`src/rtl/pwd_rom_arb_pkg.sv`:
```
// Shared constants and state encoding for the password-ROM fetch arbiter.
// The ERR state only exists when PWD_ROM_BOUND_CHECK_EN is defined.
package pwd_rom_arb_pkg;

   localparam int ADDR_W  = 5;
   localparam int DATA_W  = 4;
   localparam int NIBBLES = 4;
   localparam int ROM_LAT = 2;
   localparam int RES_W   = NIBBLES * DATA_W;

   typedef enum logic [2:0] {
      S_IDLE,
      S_ISSUE,
      S_WAIT,
      S_CAPTURE,
      S_DONE
`ifdef PWD_ROM_BOUND_CHECK_EN
      ,S_ERR
`endif
   } state_t;

endpackage

```
`src/rtl/pwd_rom_arbiter_if.sv`:
```
// Request/grant and ROM bus bundle between the requesters and pwd_rom_arbiter.
// The err pulse is only present when PWD_ROM_BOUND_CHECK_EN is defined.
interface pwd_rom_arbiter_if;
   import pwd_rom_arb_pkg::*;

   logic [1:0]          req;
   logic [2*ADDR_W-1:0] base_addr;
   logic [1:0]          gnt;
   logic [1:0]          done;
`ifdef PWD_ROM_BOUND_CHECK_EN
   logic [1:0]          err;
`endif
   logic [RES_W-1:0]    rd_data;
   logic                busy;
   logic [ADDR_W-1:0]   rom_addr;
   logic [DATA_W-1:0]   rom_data;

   modport slave (
      input  req, base_addr, rom_data,
      output gnt, done, rd_data, busy, rom_addr
`ifdef PWD_ROM_BOUND_CHECK_EN
      , err
`endif
   );

   modport master (
      output req, base_addr, rom_data,
      input  gnt, done, rd_data, busy, rom_addr
`ifdef PWD_ROM_BOUND_CHECK_EN
      , err
`endif
   );

endinterface

```
`src/rtl/rr_arbiter2.sv`:
```
// Two-input round-robin pick; the pointer flips away from the last serviced
// requester whenever upd is strobed.
module rr_arbiter2 (
   input  logic       clk,
   input  logic       reset,
   input  logic [1:0] req,
   input  logic       upd,
   input  logic       upd_idx,
   output logic       pick,
   output logic       valid
);

   logic ptr;

   always_comb begin
      valid = |req;
      case (req)
         2'b01:   pick = 1'b0;
         2'b10:   pick = 1'b1;
         2'b11:   pick = ptr;
         default: pick = 1'b0;
      endcase
   end

   always_ff @(posedge clk) begin
      if (reset)
         ptr <= 1'b0;
      else if (upd)
         ptr <= ~upd_idx;
   end

endmodule

```
`src/rtl/pwd_rom_arbiter.sv`:
```
// Round-robin fetch sequencer for the shared 2-cycle-latency password ROM.
// Define PWD_ROM_BOUND_CHECK_EN to reject bases whose fetch would run past the top of the ROM.
module pwd_rom_arbiter
   import pwd_rom_arb_pkg::*;
(
   input logic              clk,
   input logic              reset,
   pwd_rom_arbiter_if.slave bus
);

   localparam int IDX_W  = $clog2(NIBBLES);
   localparam int WCNT_W = $clog2(ROM_LAT + 1);
   localparam logic [IDX_W-1:0]  IDX_LAST  = IDX_W'(NIBBLES - 1);
   localparam logic [WCNT_W-1:0] WAIT_LAST = WCNT_W'(ROM_LAT - 1);

   state_t              state;
   logic                gidx;
   logic [ADDR_W-1:0]   base_q;
   logic [IDX_W-1:0]    word_idx;
   logic [WCNT_W-1:0]   wait_cnt;
   logic [RES_W-1:0]    shadow;
   logic [RES_W-1:0]    shadow_next;
   logic                pick;
   logic                pick_valid;
   logic                ptr_upd;
   logic [1:0]          pick_onehot;
   logic [1:0]          gidx_onehot;
   logic [ADDR_W-1:0]   win_base;

   assign pick_onehot = {pick, ~pick};
   assign gidx_onehot = {gidx, ~gidx};
   assign win_base    = pick ? bus.base_addr[ADDR_W +: ADDR_W] : bus.base_addr[0 +: ADDR_W];

`ifdef PWD_ROM_BOUND_CHECK_EN
   localparam logic [ADDR_W:0] MAX_BASE = (ADDR_W + 1)'((1 << ADDR_W) - NIBBLES);
   logic win_out_of_range;
   assign win_out_of_range = ({1'b0, win_base} > MAX_BASE);
   assign ptr_upd = (state == S_DONE) || (state == S_ERR);
`else
   assign ptr_upd = (state == S_DONE);
`endif

   rr_arbiter2 u_rr (
      .clk     (clk),
      .reset   (reset),
      .req     (bus.req),
      .upd     (ptr_upd),
      .upd_idx (gidx),
      .pick    (pick),
      .valid   (pick_valid)
   );

   // Word 0 lands in the MSBs so the packed result reads in fetch order.
   always_comb begin
      shadow_next = shadow;
      shadow_next[(NIBBLES - 1 - int'(word_idx)) * DATA_W +: DATA_W] = bus.rom_data;
   end

   always_ff @(posedge clk) begin
      if (reset) begin
         state        <= S_IDLE;
         gidx         <= 1'b0;
         base_q       <= '0;
         word_idx     <= '0;
         wait_cnt     <= '0;
         shadow       <= '0;
         bus.gnt      <= '0;
         bus.done     <= '0;
`ifdef PWD_ROM_BOUND_CHECK_EN
         bus.err      <= '0;
`endif
         bus.busy     <= 1'b0;
         bus.rd_data  <= '0;
         bus.rom_addr <= '0;
      end else begin
         case (state)
            S_IDLE: begin
               if (pick_valid) begin
                  gidx     <= pick;
                  base_q   <= win_base;
                  word_idx <= '0;
                  bus.gnt  <= pick_onehot;
                  bus.busy <= 1'b1;
`ifdef PWD_ROM_BOUND_CHECK_EN
                  if (win_out_of_range) begin
                     bus.err <= pick_onehot;
                     state   <= S_ERR;
                  end else begin
                     state   <= S_ISSUE;
                  end
`else
                  state <= S_ISSUE;
`endif
               end
            end
            S_ISSUE: begin
               bus.rom_addr <= base_q + ADDR_W'(word_idx);
               wait_cnt     <= '0;
               state        <= S_WAIT;
            end
            S_WAIT: begin
               if (wait_cnt == WAIT_LAST)
                  state <= S_CAPTURE;
               else
                  wait_cnt <= wait_cnt + 1'b1;
            end
            S_CAPTURE: begin
               shadow <= shadow_next;
               if (word_idx == IDX_LAST) begin
                  bus.rd_data <= shadow_next;
                  bus.done    <= gidx_onehot;
                  state       <= S_DONE;
               end else begin
                  word_idx <= word_idx + 1'b1;
                  state    <= S_ISSUE;
               end
            end
            S_DONE: begin
               bus.done <= '0;
               bus.gnt  <= '0;
               bus.busy <= 1'b0;
               state    <= S_IDLE;
            end
`ifdef PWD_ROM_BOUND_CHECK_EN
            S_ERR: begin
               bus.err  <= '0;
               bus.gnt  <= '0;
               bus.busy <= 1'b0;
               state    <= S_IDLE;
            end
`endif
            default: state <= S_IDLE;
         endcase
      end
   end

endmodule

```
`src/flat_wrapper.sv`:
```
// flat-port wrapper written by rule: the top's interface ports become plain ports
module pwd_rom_arbiter_flat import pwd_rom_arb_pkg::*;
  (clk, reset, bus_req, bus_base_addr, bus_rom_data, bus_gnt, bus_done, bus_rd_data, bus_busy, bus_rom_addr);
  pwd_rom_arbiter_if bus_i ();
  input logic clk;
  input logic reset;
  input wire logic [$bits(bus_i.req)-1:0] bus_req;
  input wire logic [$bits(bus_i.base_addr)-1:0] bus_base_addr;
  input wire logic [$bits(bus_i.rom_data)-1:0] bus_rom_data;
  output wire logic [$bits(bus_i.gnt)-1:0] bus_gnt;
  output wire logic [$bits(bus_i.done)-1:0] bus_done;
  output wire logic [$bits(bus_i.rd_data)-1:0] bus_rd_data;
  output wire logic [$bits(bus_i.busy)-1:0] bus_busy;
  output wire logic [$bits(bus_i.rom_addr)-1:0] bus_rom_addr;
  assign bus_i.req = bus_req;
  assign bus_i.base_addr = bus_base_addr;
  assign bus_i.rom_data = bus_rom_data;
  assign bus_gnt = bus_i.gnt;
  assign bus_done = bus_i.done;
  assign bus_rd_data = bus_i.rd_data;
  assign bus_busy = bus_i.busy;
  assign bus_rom_addr = bus_i.rom_addr;
  pwd_rom_arbiter u_core (.clk(clk), .reset(reset), .bus(bus_i));
endmodule
```
`config.mk`:
```
export PLATFORM = ihp-sg13g2
export DESIGN_NAME = pwd_rom_arbiter_flat
export DESIGN_NICKNAME = d
export VERILOG_FILES = /design/src/rtl/pwd_rom_arb_pkg.sv /design/src/rtl/pwd_rom_arbiter_if.sv /design/src/rtl/rr_arbiter2.sv /design/src/rtl/pwd_rom_arbiter.sv /design/src/flat_wrapper.sv
export SDC_FILE = /design/constraint.sdc
export NUM_CORES = 1
export LEC_CHECK = 0
export BUFFER_PORTS_ARGS = -buffer_cell sg13g2_buf_2
export CORE_MARGIN = 25
export CORE_UTILIZATION = 50
export DETAILED_ROUTE_END_ITERATION = 12
export PLACE_DENSITY = 0.74
export RECOVER_POWER = 100
export SYNTH_ARGS = -nofsm -noshare
export SYNTH_HDL_FRONTEND = slang
export SYNTH_SLANG_ARGS = --single-unit
```
`constraint.sdc`:
```
create_clock -name clk -period 1.3 [get_ports clk]
set_input_delay 0.26 -clock clk [delete_from_list [all_inputs] [get_ports clk]]
set_output_delay 0.26 -clock clk [all_outputs]
set_load 0.05 [all_outputs]
```
Word-level counts from Yosys, hierarchy flattened

Cells that the tools add are included.

Input port bits: 18
Word-level logic and storage cells: 65
Bits in registers: 56
Output and inout bits: 26

Muxes and demuxes: 18
Shifts and indexed selects: 2
Equality and inequality tests: 13
Reductions and logical operators: 13
Bitwise gates (word level): 2
$add $sub $neg: 5

Operators with widths:

| operator                                                                | count |
|---|---|
| 32-bit negation with 33-bit output                                      | 1 |
| 4-bit by 33-bit variable shift with 16-bit output, first input constant | 1 |
| 4-bit by 33-bit variable part select with 16-bit output                 | 1 |
| 16-bit bitwise mux                                                      | 1 |
| 2-bit case mux with 2 select lines                                      | 4 |
| 3-bit case mux with 4 select lines                                      | 1 |
| 2-bit AND reduction                                                     | 6 |
| 2-bit 2-to-1 mux                                                        | 5 |
| 3-bit 2-to-1 mux                                                        | 3 |
| 2-bit nonzero test                                                      | 4 |
| 2-bit equality test, second input constant                              | 3 |
| 3-bit by 2-bit equality test with 1-bit output, second input constant   | 2 |
| 2-bit by 1-bit != test with 1-bit output, second input constant         | 3 |
| 5-bit by 2-bit adder with 5-bit output                                  | 1 |
| 5-bit 2-to-1 mux                                                        | 1 |
| 2-bit by 1-bit adder with 2-bit output, second input constant           | 2 |
| 2-bit != test, second input constant                                    | 2 |
| 1-bit case mux with 2 select lines                                      | 2 |
| 3-bit by 1-bit equality test with 1-bit output, second input constant   | 1 |
| 3-bit equality test, second input constant                              | 1 |
| 3-bit zero test                                                         | 1 |
| 3-bit AND reduction                                                     | 1 |
| 2-bit by 2-bit subtractor with 3-bit output, first input constant       | 1 |
| 2-bit by 1-bit equality test with 1-bit output, second input constant   | 1 |
| other kinds (3)                                                         | 4 |

Logic depth before layout (Yosys ltp)

Gate-level depths: netlist of the first run.

Depth in word-level cells: 5
Gate-level depth with buffers: 8
Depth with buffers taken out: 4

By module

From an unflattened synthesis of the first run, not the netlist that was laid out.

Cell total of the unflattened synthesis: 271
Area total of the unflattened synthesis: 4,797.2 µm²

By module, submodules not included:

| module          | area an instance (µm²) | seq. area each (µm²) | times used | cells each |
|---|---|---|---|---|
| pwd_rom_arbiter | 4,681.0                | 2,498.4              | 1          | 263 |
| rr_arbiter2     | 116.1                  | 49.0                 | 1          | 8 |

Worst setup path before layout of the first run

No wires, ideal clock.

Kind: reg-to-reg
From: reg u_core.state[0]
To: reg, netlist name u_core.bus.rd_data[10]
Library setup time: 0.126 ns
Setup slack: 0.218 ns
Clock period less this slack: 1.082 ns
Buffers on the path: 3
Arrival time: 0.956 ns
Cell stages (with the launch flop): 8
Path through: dfrbpq_1 buf_8 nand2b_2 buf_8 nor4_2 buf_8 nand2_2 a21oi_2

Longest elaborated chain between the ends: 2

Ends and longest elaborated chain:

| element                                        | line                  | source |
|---|---|---|
| from (decl)                                    | pwd_rom_arbiter.sv:16 | `state_t state;` |
| from (signal assigned)                         | pwd_rom_arbiter.sv:61 | `state <= S_IDLE;` |
| from (signal assigned)                         | pwd_rom_arbiter.sv:92 | `state <= S_ISSUE;` |
| from (signal assigned)                         | pwd_rom_arbiter.sv:99 | `state <= S_WAIT;` |
| 3-bit by 2-bit equality test with 1-bit output | pwd_rom_arbiter.sv:76 | `case (state)` |
| 2-bit AND reduction (no source line)           | -                     |  |

No other way between the ends.
A chain may end at the register's enable or synchronous reset.

Final worst setup path of the first run

From: reg u_core.state[1]
To: reg, netlist name u_core.bus.rd_data[6]

Longest elaborated chain between the ends: 2

Ends and longest elaborated chain:

| element                                        | line |
|---|---|
| 3-bit by 2-bit equality test with 1-bit output | pwd_rom_arbiter.sv:76 |
| 2-bit AND reduction (no source line)           | - |

No other way between the ends.

==> impl_metrics.env, run 1 <==
export IMPL_status="completed"
export IMPL_clock_power_share_pct=17.0
export IMPL_hold_violations=0
export IMPL_clock_tree_root_cell="buf_4"
export IMPL_multiInputGateArea_mm2=0.001776
export IMPL_leakage_nw=211.2
export IMPL_syn_inst=263
export IMPL_regArea_mm2=0.002547
export IMPL_switching_share_pct=21.84
export IMPL_switchingPower_w=0.0007719
export IMPL_end_kind="flop"
export IMPL_yosysSeqAreaShare_pct=55.94
export IMPL_tightest_slew_ps=349.4
export IMPL_synth_top_area_share_pct=55.94
export IMPL_fin_tns_setup_ps=0
export IMPL_avgSynthCellArea_um2=17.32
export IMPL_path_cells="inv_1 -> nor4_2 -> buf_1 -> nand2_1 -> a21oi_1"
export IMPL_ir_drop_mv=3.160
export IMPL_drive_gt1_share_pct=13.33
export IMPL_cts_buffers=9
export IMPL_vias=2023
export IMPL_setup_viol=0
export IMPL_wl_per_cell_um=21.83
export IMPL_dieArea_mm2=0.02115
export IMPL_worst_setup_path_start_kind="flop"
export IMPL_drc=0
export IMPL_io_buffers=43
export IMPL_n_antenna_cell=0
export IMPL_cts_tree="done"
export IMPL_area_growth_pct=18.73
export IMPL_final_cells=375
export IMPL_hp_class="in -> reg"
export IMPL_synth_common_cells="dfrbpq_1, nand2_1, a21oi_1"
export IMPL_r2r_end="u_core.bus.rd_data[6]$_SDFFE_PP0P_"
export IMPL_p_per_area_mw_per_mm2=653.8
export IMPL_start_util_pct=53.09
export IMPL_rr_worst_depth=5
export IMPL_synth_top_cell_by_area="dfrbpq_1"
export IMPL_arrival_ps=1270
export IMPL_cts_buffer_depth=2
export IMPL_postCtsSetupRepairBufs=0
export IMPL_grt_max_degree=9
export IMPL_cpPeakStageDelay_ps=310
export IMPL_hpwl_mm=6.517
export IMPL_comb_power_share_pct=15.3
export IMPL_critPathSlowestCell="nor4_2"
export IMPL_cellInternalPower_w=0.002763
export IMPL_numClockSinks=52
export IMPL_cts_resized=0
export IMPL_ys_flop_type="dfrbpq_1"
export IMPL_cts_hold_buf=0
export IMPL_fillers=480
export IMPL_finClkSkew_ps=5.019
export IMPL_die_h_um=145.4
export IMPL_netlist_area_mm2=0.004554
export IMPL_clk_latency_ps=230
export IMPL_postRouteAntennaNets=0
export IMPL_drv_slew=0
export IMPL_crit_required_ps=1400
export IMPL_h_tree_depth=3
export IMPL_ys_types=29
export IMPL_final_period_utilization_pct=90.12
export IMPL_drt_total_wl_mm=8.187
export IMPL_place_gp_congestion=0.4682
export IMPL_ios=44
export IMPL_drv_cap=0
export IMPL_placed_cells=362
export IMPL_nWellTaps=0
export IMPL_grt_pass1_vias=2142
export IMPL_hp_start="reset"
export IMPL_holdPathStages=2
export IMPL_critPathKind="reg -> reg"
export IMPL_antenna_found_initial=0
export IMPL_layout_min_cycle_time_ps=1172
export IMPL_viasPerCell=5.395
export IMPL_first_iter_violations=149
export IMPL_rrSetupSlack_ps=130
export IMPL_final_nets=391
export IMPL_r2r_start="u_core.state[1]$_SDFFE_PP0P_"
export IMPL_min_to="u_core.bus.rd_data[8]$_SDFFE_PP0P_"
export IMPL_relSlewSlack_pct=86.07
export IMPL_core_area_mm2=0.008578
export IMPL_grt_ovfl_total=0
export IMPL_drv_fanout=0
export IMPL_clk_pin_slew_ps=50
export IMPL_fmax_mhz=853.6
export IMPL_grt_pass1_wl_mm=13.26
export IMPL_power_share_sequential_pct=67.7
export IMPL_die_w_um=145.4
export IMPL_drt_first_pass_iters=4
export IMPL_synthTopCellsByArea="dfrbpq_1, nand2_1, a21oi_1"
export IMPL_ys_seq_elements=52
export IMPL_cp_max_fo=6
export IMPL_grtUsageTotal_pct=5.469
export IMPL_yosys_warnings=1
export IMPL_rsz0062_at_grt="false"
export IMPL_fp_row_count=24
-- per-stage QoR --
| step | power [W] | cell area, um2 | hold WS, ps | util, % | setup WS, ps |
|---|---|---|---|---|---|
| 6_report | 0.003535 | 5407 | 226.3 | 63.03 | 128.5 |
| 3_3_place_gp | 0.002964 | 5331 | 282.3 | 62.14 | 207.6 |
| 5_1_grt | 0.003691 | 5407 | 200.5 | 63.03 | 32.77 |
| 3_5_place_dp | 0.002976 | 5331 | 285.5 | 62.14 | 174.6 |
| 4_1_cts | 0.003570 | 5483 | 211.9 | 63.92 | 154.7 |
| 2_1_floorplan | 0.002842 | 4924 | 267.0 | - | 217.8 |
-- kinds of logic after synthesis --
kind of cell | Yosys count | share of synthesized area (%)
AOI/OAI and AO/OA | 63 | 14.22
and+or+nand+nor | 118 | 23.07
buffers and inverters | 23 | 4.701
xor gates and xnor gates | 6 | 1.912
DFF | 52 | 55.94
other | 1 | 0.1594
-- power groups by stage --
stage | registers [W] | logic [W] | clock network (W)
floorplan | 0.00249 | 0.000351 | 0
global placement | 0.00242 | 0.000542 | 0
detailed placement | 0.00243 | 0.000550 | 0
CTS | 0.00239 | 0.000552 | 0.000625
global route | 0.00240 | 0.000598 | 0.000690
finish | 0.00239 | 0.000540 | 0.000602
-- critical path: cells and delay by family (launching register included) --
family,cells,cell delay (ps)
buf+inv,2,340
simple gates,2,390
compound gates,1,80
flops,1,230
-- layout make-up --
cell class                      instances  share of cell area [%]
Sequential cell                        52                   47.11
Multi-Input combinational cell        187                   32.85
Timing Repair Buffer                   64                   9.497
Tie cell                               52                   6.980
Clock buffer                            9                   2.416
Inverter                                7                  0.7383
Clock inverter                          4                  0.4027
-- per-layer routing --
layer,routed length (um),track usage (%),vias up
Metal1,-,-,1093
Metal2,4530,14.11,920
Metal3,3615,8.411,10
Metal4,40,0,0
Metal5,0,0,-
-- placed cells by master (no fill, tap or decap) --
cell and instances:
buf_1 45, nor4_2 2, nor2_1 12, a221oi_1 3, nor3_1 12, and3_1 5
a21oi_1 38, a22oi_1 6, xnor2_1 4, nand3b_1 2, tiehi 52, xor2_1 2
buf_2 18, buf_4 9, inv_1 10, or2_1 2, nor3_2 2, nand2_1 53
inv_2 1, a21oi_2 8, o21ai_1 8, dfrbpq_1 52, nand2_2 8, or3_1 1
and2_1 2, nand2b_2 1, or4_1 1, buf_8 1, nand2b_1 15
-- how the worst max path moves through the flow --
stage	start	to	slack, ps
after floorplan	u_core.state[0]$_SDFFE_PP0P_	u_core.bus.rd_data[10]$_SDFFE_PP0P_	220
after global placement	u_core.state[1]$_SDFFE_PP0P_	u_core.bus.rd_data[3]$_SDFFE_PP0P_	210
after detailed placement	u_core.state[1]$_SDFFE_PP0P_	u_core.bus.rd_data[14]$_SDFFE_PP0P_	170
after CTS	u_core.state[1]$_SDFFE_PP0P_	u_core.bus.rd_data[3]$_SDFFE_PP0P_	150
after global routing	u_core.state[0]$_SDFFE_PP0P_	u_core.bus.rd_data[0]$_SDFFE_PP0P_	30
final	u_core.state[1]$_SDFFE_PP0P_	u_core.bus.rd_data[6]$_SDFFE_PP0P_	130
-- flip-flops by register name (all words and copies together), names as in the netlist --
name and cells:
u_core.bus.rom_addr 5, u_core.wait_cnt 2, u_core.gidx 1, u_core.base_q 5
u_core.state 3, u_core.bus.busy 1, u_core.u_rr.ptr 1, u_core.bus.gnt 2
u_core.bus.rd_data 16, u_core.shadow 12, u_core.word_idx 2, u_core.bus.done 2
Note: power is estimated with default switching activity, not from simulation.
==> run 2: changes to the inputs <==
--- a/config.mk
+++ b/config.mk
@@ -6,11 +6,11 @@
 export NUM_CORES = 1
 export LEC_CHECK = 0
 export BUFFER_PORTS_ARGS = -buffer_cell sg13g2_buf_2
-export CORE_MARGIN = 25
 export CORE_UTILIZATION = 50
 export DETAILED_ROUTE_END_ITERATION = 12
-export PLACE_DENSITY = 0.74
+export PLACE_DENSITY = 0.72
 export RECOVER_POWER = 100
+export SLEW_MARGIN = 30
 export SYNTH_ARGS = -nofsm -noshare
 export SYNTH_HDL_FRONTEND = slang
 export SYNTH_SLANG_ARGS = --single-unit
==> impl_metrics.env, run 2 (synthesis gave the netlist of run 1 again) <==
export IMPL_start_util_pct=52.82
export IMPL_finClkSkew_ps=4.755
export IMPL_end_kind="flop"
export IMPL_cts_tree="done"
export IMPL_min_to="u_core.bus.rom_addr[2]$_SDFFE_PP0P_"
export IMPL_wl_per_cell_um=20.53
export IMPL_p_per_area_mw_per_mm2=659.6
export IMPL_critPathSlowestCell="or4_1"
export IMPL_layout_min_cycle_time_ps=1183
export IMPL_clock_tree_root_cell="buf_4"
export IMPL_h_tree_depth=3
export IMPL_viasPerCell=5.311
export IMPL_vias=1981
export IMPL_comb_power_share_pct=15.0
export IMPL_critical_path_buf_inv_count=2
export IMPL_switching_share_pct=21.94
export IMPL_regMostFlops="u_core.bus.rd_data"
export IMPL_numClockSinks=52
export IMPL_final_cell_mix="nand2_1, dfrbpq_1, tiehi"
export IMPL_layout_commonest_cell="nand2_1"
export IMPL_hold_violations=0
export IMPL_fin_tns_setup_ps=0
export IMPL_cts_buffers=9
export IMPL_cts_buffer_depth=2
export IMPL_clock_power_share_pct=17.3
export IMPL_critPathKind="reg -> reg"
export IMPL_critPathTopFamily="simple AND/OR/NAND/NOR gates"
export IMPL_grt_pass1_wl_mm=12.28
export IMPL_fmax_mhz=845.0
export IMPL_grt_ovfl_total=0
export IMPL_r2r_end="u_core.bus.rd_data[14]$_SDFFE_PP0P_"
export IMPL_grt_pass1_vias=2116
export IMPL_holdPathStages=2
export IMPL_path_cells="inv_1 -> or4_1 -> buf_1 -> nand2_1 -> a21oi_2"
export IMPL_dieArea_mm2=0.01701
export IMPL_arrival_ps=1300
export IMPL_nWellTaps=0
export IMPL_fp_row_count=24
export IMPL_cpPeakStageDelay_ps=340
export IMPL_antenna_found_initial=0
export IMPL_core_area_mm2=0.008622
export IMPL_cellInternalPower_w=0.002765
export IMPL_power_share_sequential_pct=67.7
export IMPL_clk_pin_slew_ps=50
export IMPL_switchingPower_w=0.0007774
export IMPL_final_period_utilization_pct=91.04
export IMPL_relSlewSlack_pct=87.04
export IMPL_cts_hold_buf=0
export IMPL_clk_latency_ps=230
export IMPL_rrSetupSlack_ps=120
export IMPL_hp_class="in -> reg"
export IMPL_drv_cap=0
export IMPL_rr_worst_depth=5
export IMPL_postCtsSetupRepairBufs=0
export IMPL_crit_start="u_core.word_idx[0]$_SDFFE_PP0P_"
export IMPL_hpwl_mm=6.052
export IMPL_tightest_slew_ps=325.0
export IMPL_r2r_start="u_core.word_idx[0]$_SDFFE_PP0P_"
export IMPL_dp_slack_ps=96.60
export IMPL_drv_slew=0
export IMPL_postRouteAntennaNets=0
export IMPL_io_buffers=43
export IMPL_ir_drop_mv=7.289
export IMPL_final_nets=389
export IMPL_setup_viol=0
export IMPL_ios=44
export IMPL_status="completed"
export IMPL_rsz0062_at_grt="false"
export IMPL_crit_required_ps=1410
export IMPL_place_gp_congestion=0.4925
export IMPL_hp_start="reset"
export IMPL_drt_first_pass_iters=4
export IMPL_cts_resized=0
export IMPL_grtUsageTotal_pct=6.379
export IMPL_leakage_nw=217.9
export IMPL_drive_gt1_share_pct=12.87
export IMPL_drt_total_wl_mm=7.659
export IMPL_largest_register_ffs=16
export IMPL_setup_ws_ps=116.5
export IMPL_grt_max_degree=9
export IMPL_worst_setup_path_start_kind="flop"
export IMPL_die_w_um=130.4
export IMPL_area_growth_pct=17.93
export IMPL_drc=0
export IMPL_cp_depth=5
export IMPL_reg_top3="u_core.bus.rd_data (16), u_core.shadow (12)"
export IMPL_n_antenna_cell=0
export IMPL_first_iter_violations=116
export IMPL_drv_fanout=0
export IMPL_die_h_um=130.4
export IMPL_cp_max_fo=8
## run 2: metrics by stage
step                      total power, W  hold WS [ps]  utilization [%]  instance area [um2]  std cells
after detailed placement        0.002973         286.0            61.28                 5284        360
after floorplan                 0.002842         267.0                -                 4924        314
after CTS                       0.003577         163.5            63.05                 5436        373
final                           0.003543         175.8            62.29                 5371        373
after global routing            0.003687         158.2            62.29                 5371        373
after global placement          0.002962         284.2            61.28                 5284        360
## run 2: cell type report
type,count,area (um2)
Tie cell,52,377.4
Sequential cell,52,2547
Fill cell,476,3251
Clock inverter,4,21.77
Inverter,7,39.92
Timing Repair Buffer,62,486.3
Multi-Input combinational cell,187,1767
Clock buffer,9,130.6
## run 2: worst max path at each step
stage,endpoint
floorplan,u_core.bus.rd_data[10]$_SDFFE_PP0P_
global placement,u_core.bus.rd_data[6]$_SDFFE_PP0P_
detailed placement,u_core.bus.rd_data[5]$_SDFFE_PP0P_
CTS,u_core.bus.rd_data[5]$_SDFFE_PP0P_
global route,u_core.shadow[10]$_SDFFE_PP0P_
finish,u_core.bus.rd_data[14]$_SDFFE_PP0P_
## run 2: per-layer routing
metal | vias up | GRT usage [%] | routed length [um]
Metal3 | 17 | 10.05 | 3445
Metal2 | 877 | 16.25 | 4075
Metal5 | - | 0 | 0
Metal4 | 0 | 0 | 137
Metal1 | 1087 | - | -
## run 2: power groups by stage
stage	clock (W)	combinational, W	sequential [W]
after detailed placement	0	0.000541	0.00243
after CTS	0.000632	0.000546	0.00240
after global routing	0.000689	0.000590	0.00241
final	0.000613	0.000532	0.00240
after floorplan	0	0.000351	0.00249
after global placement	0	0.000535	0.00243
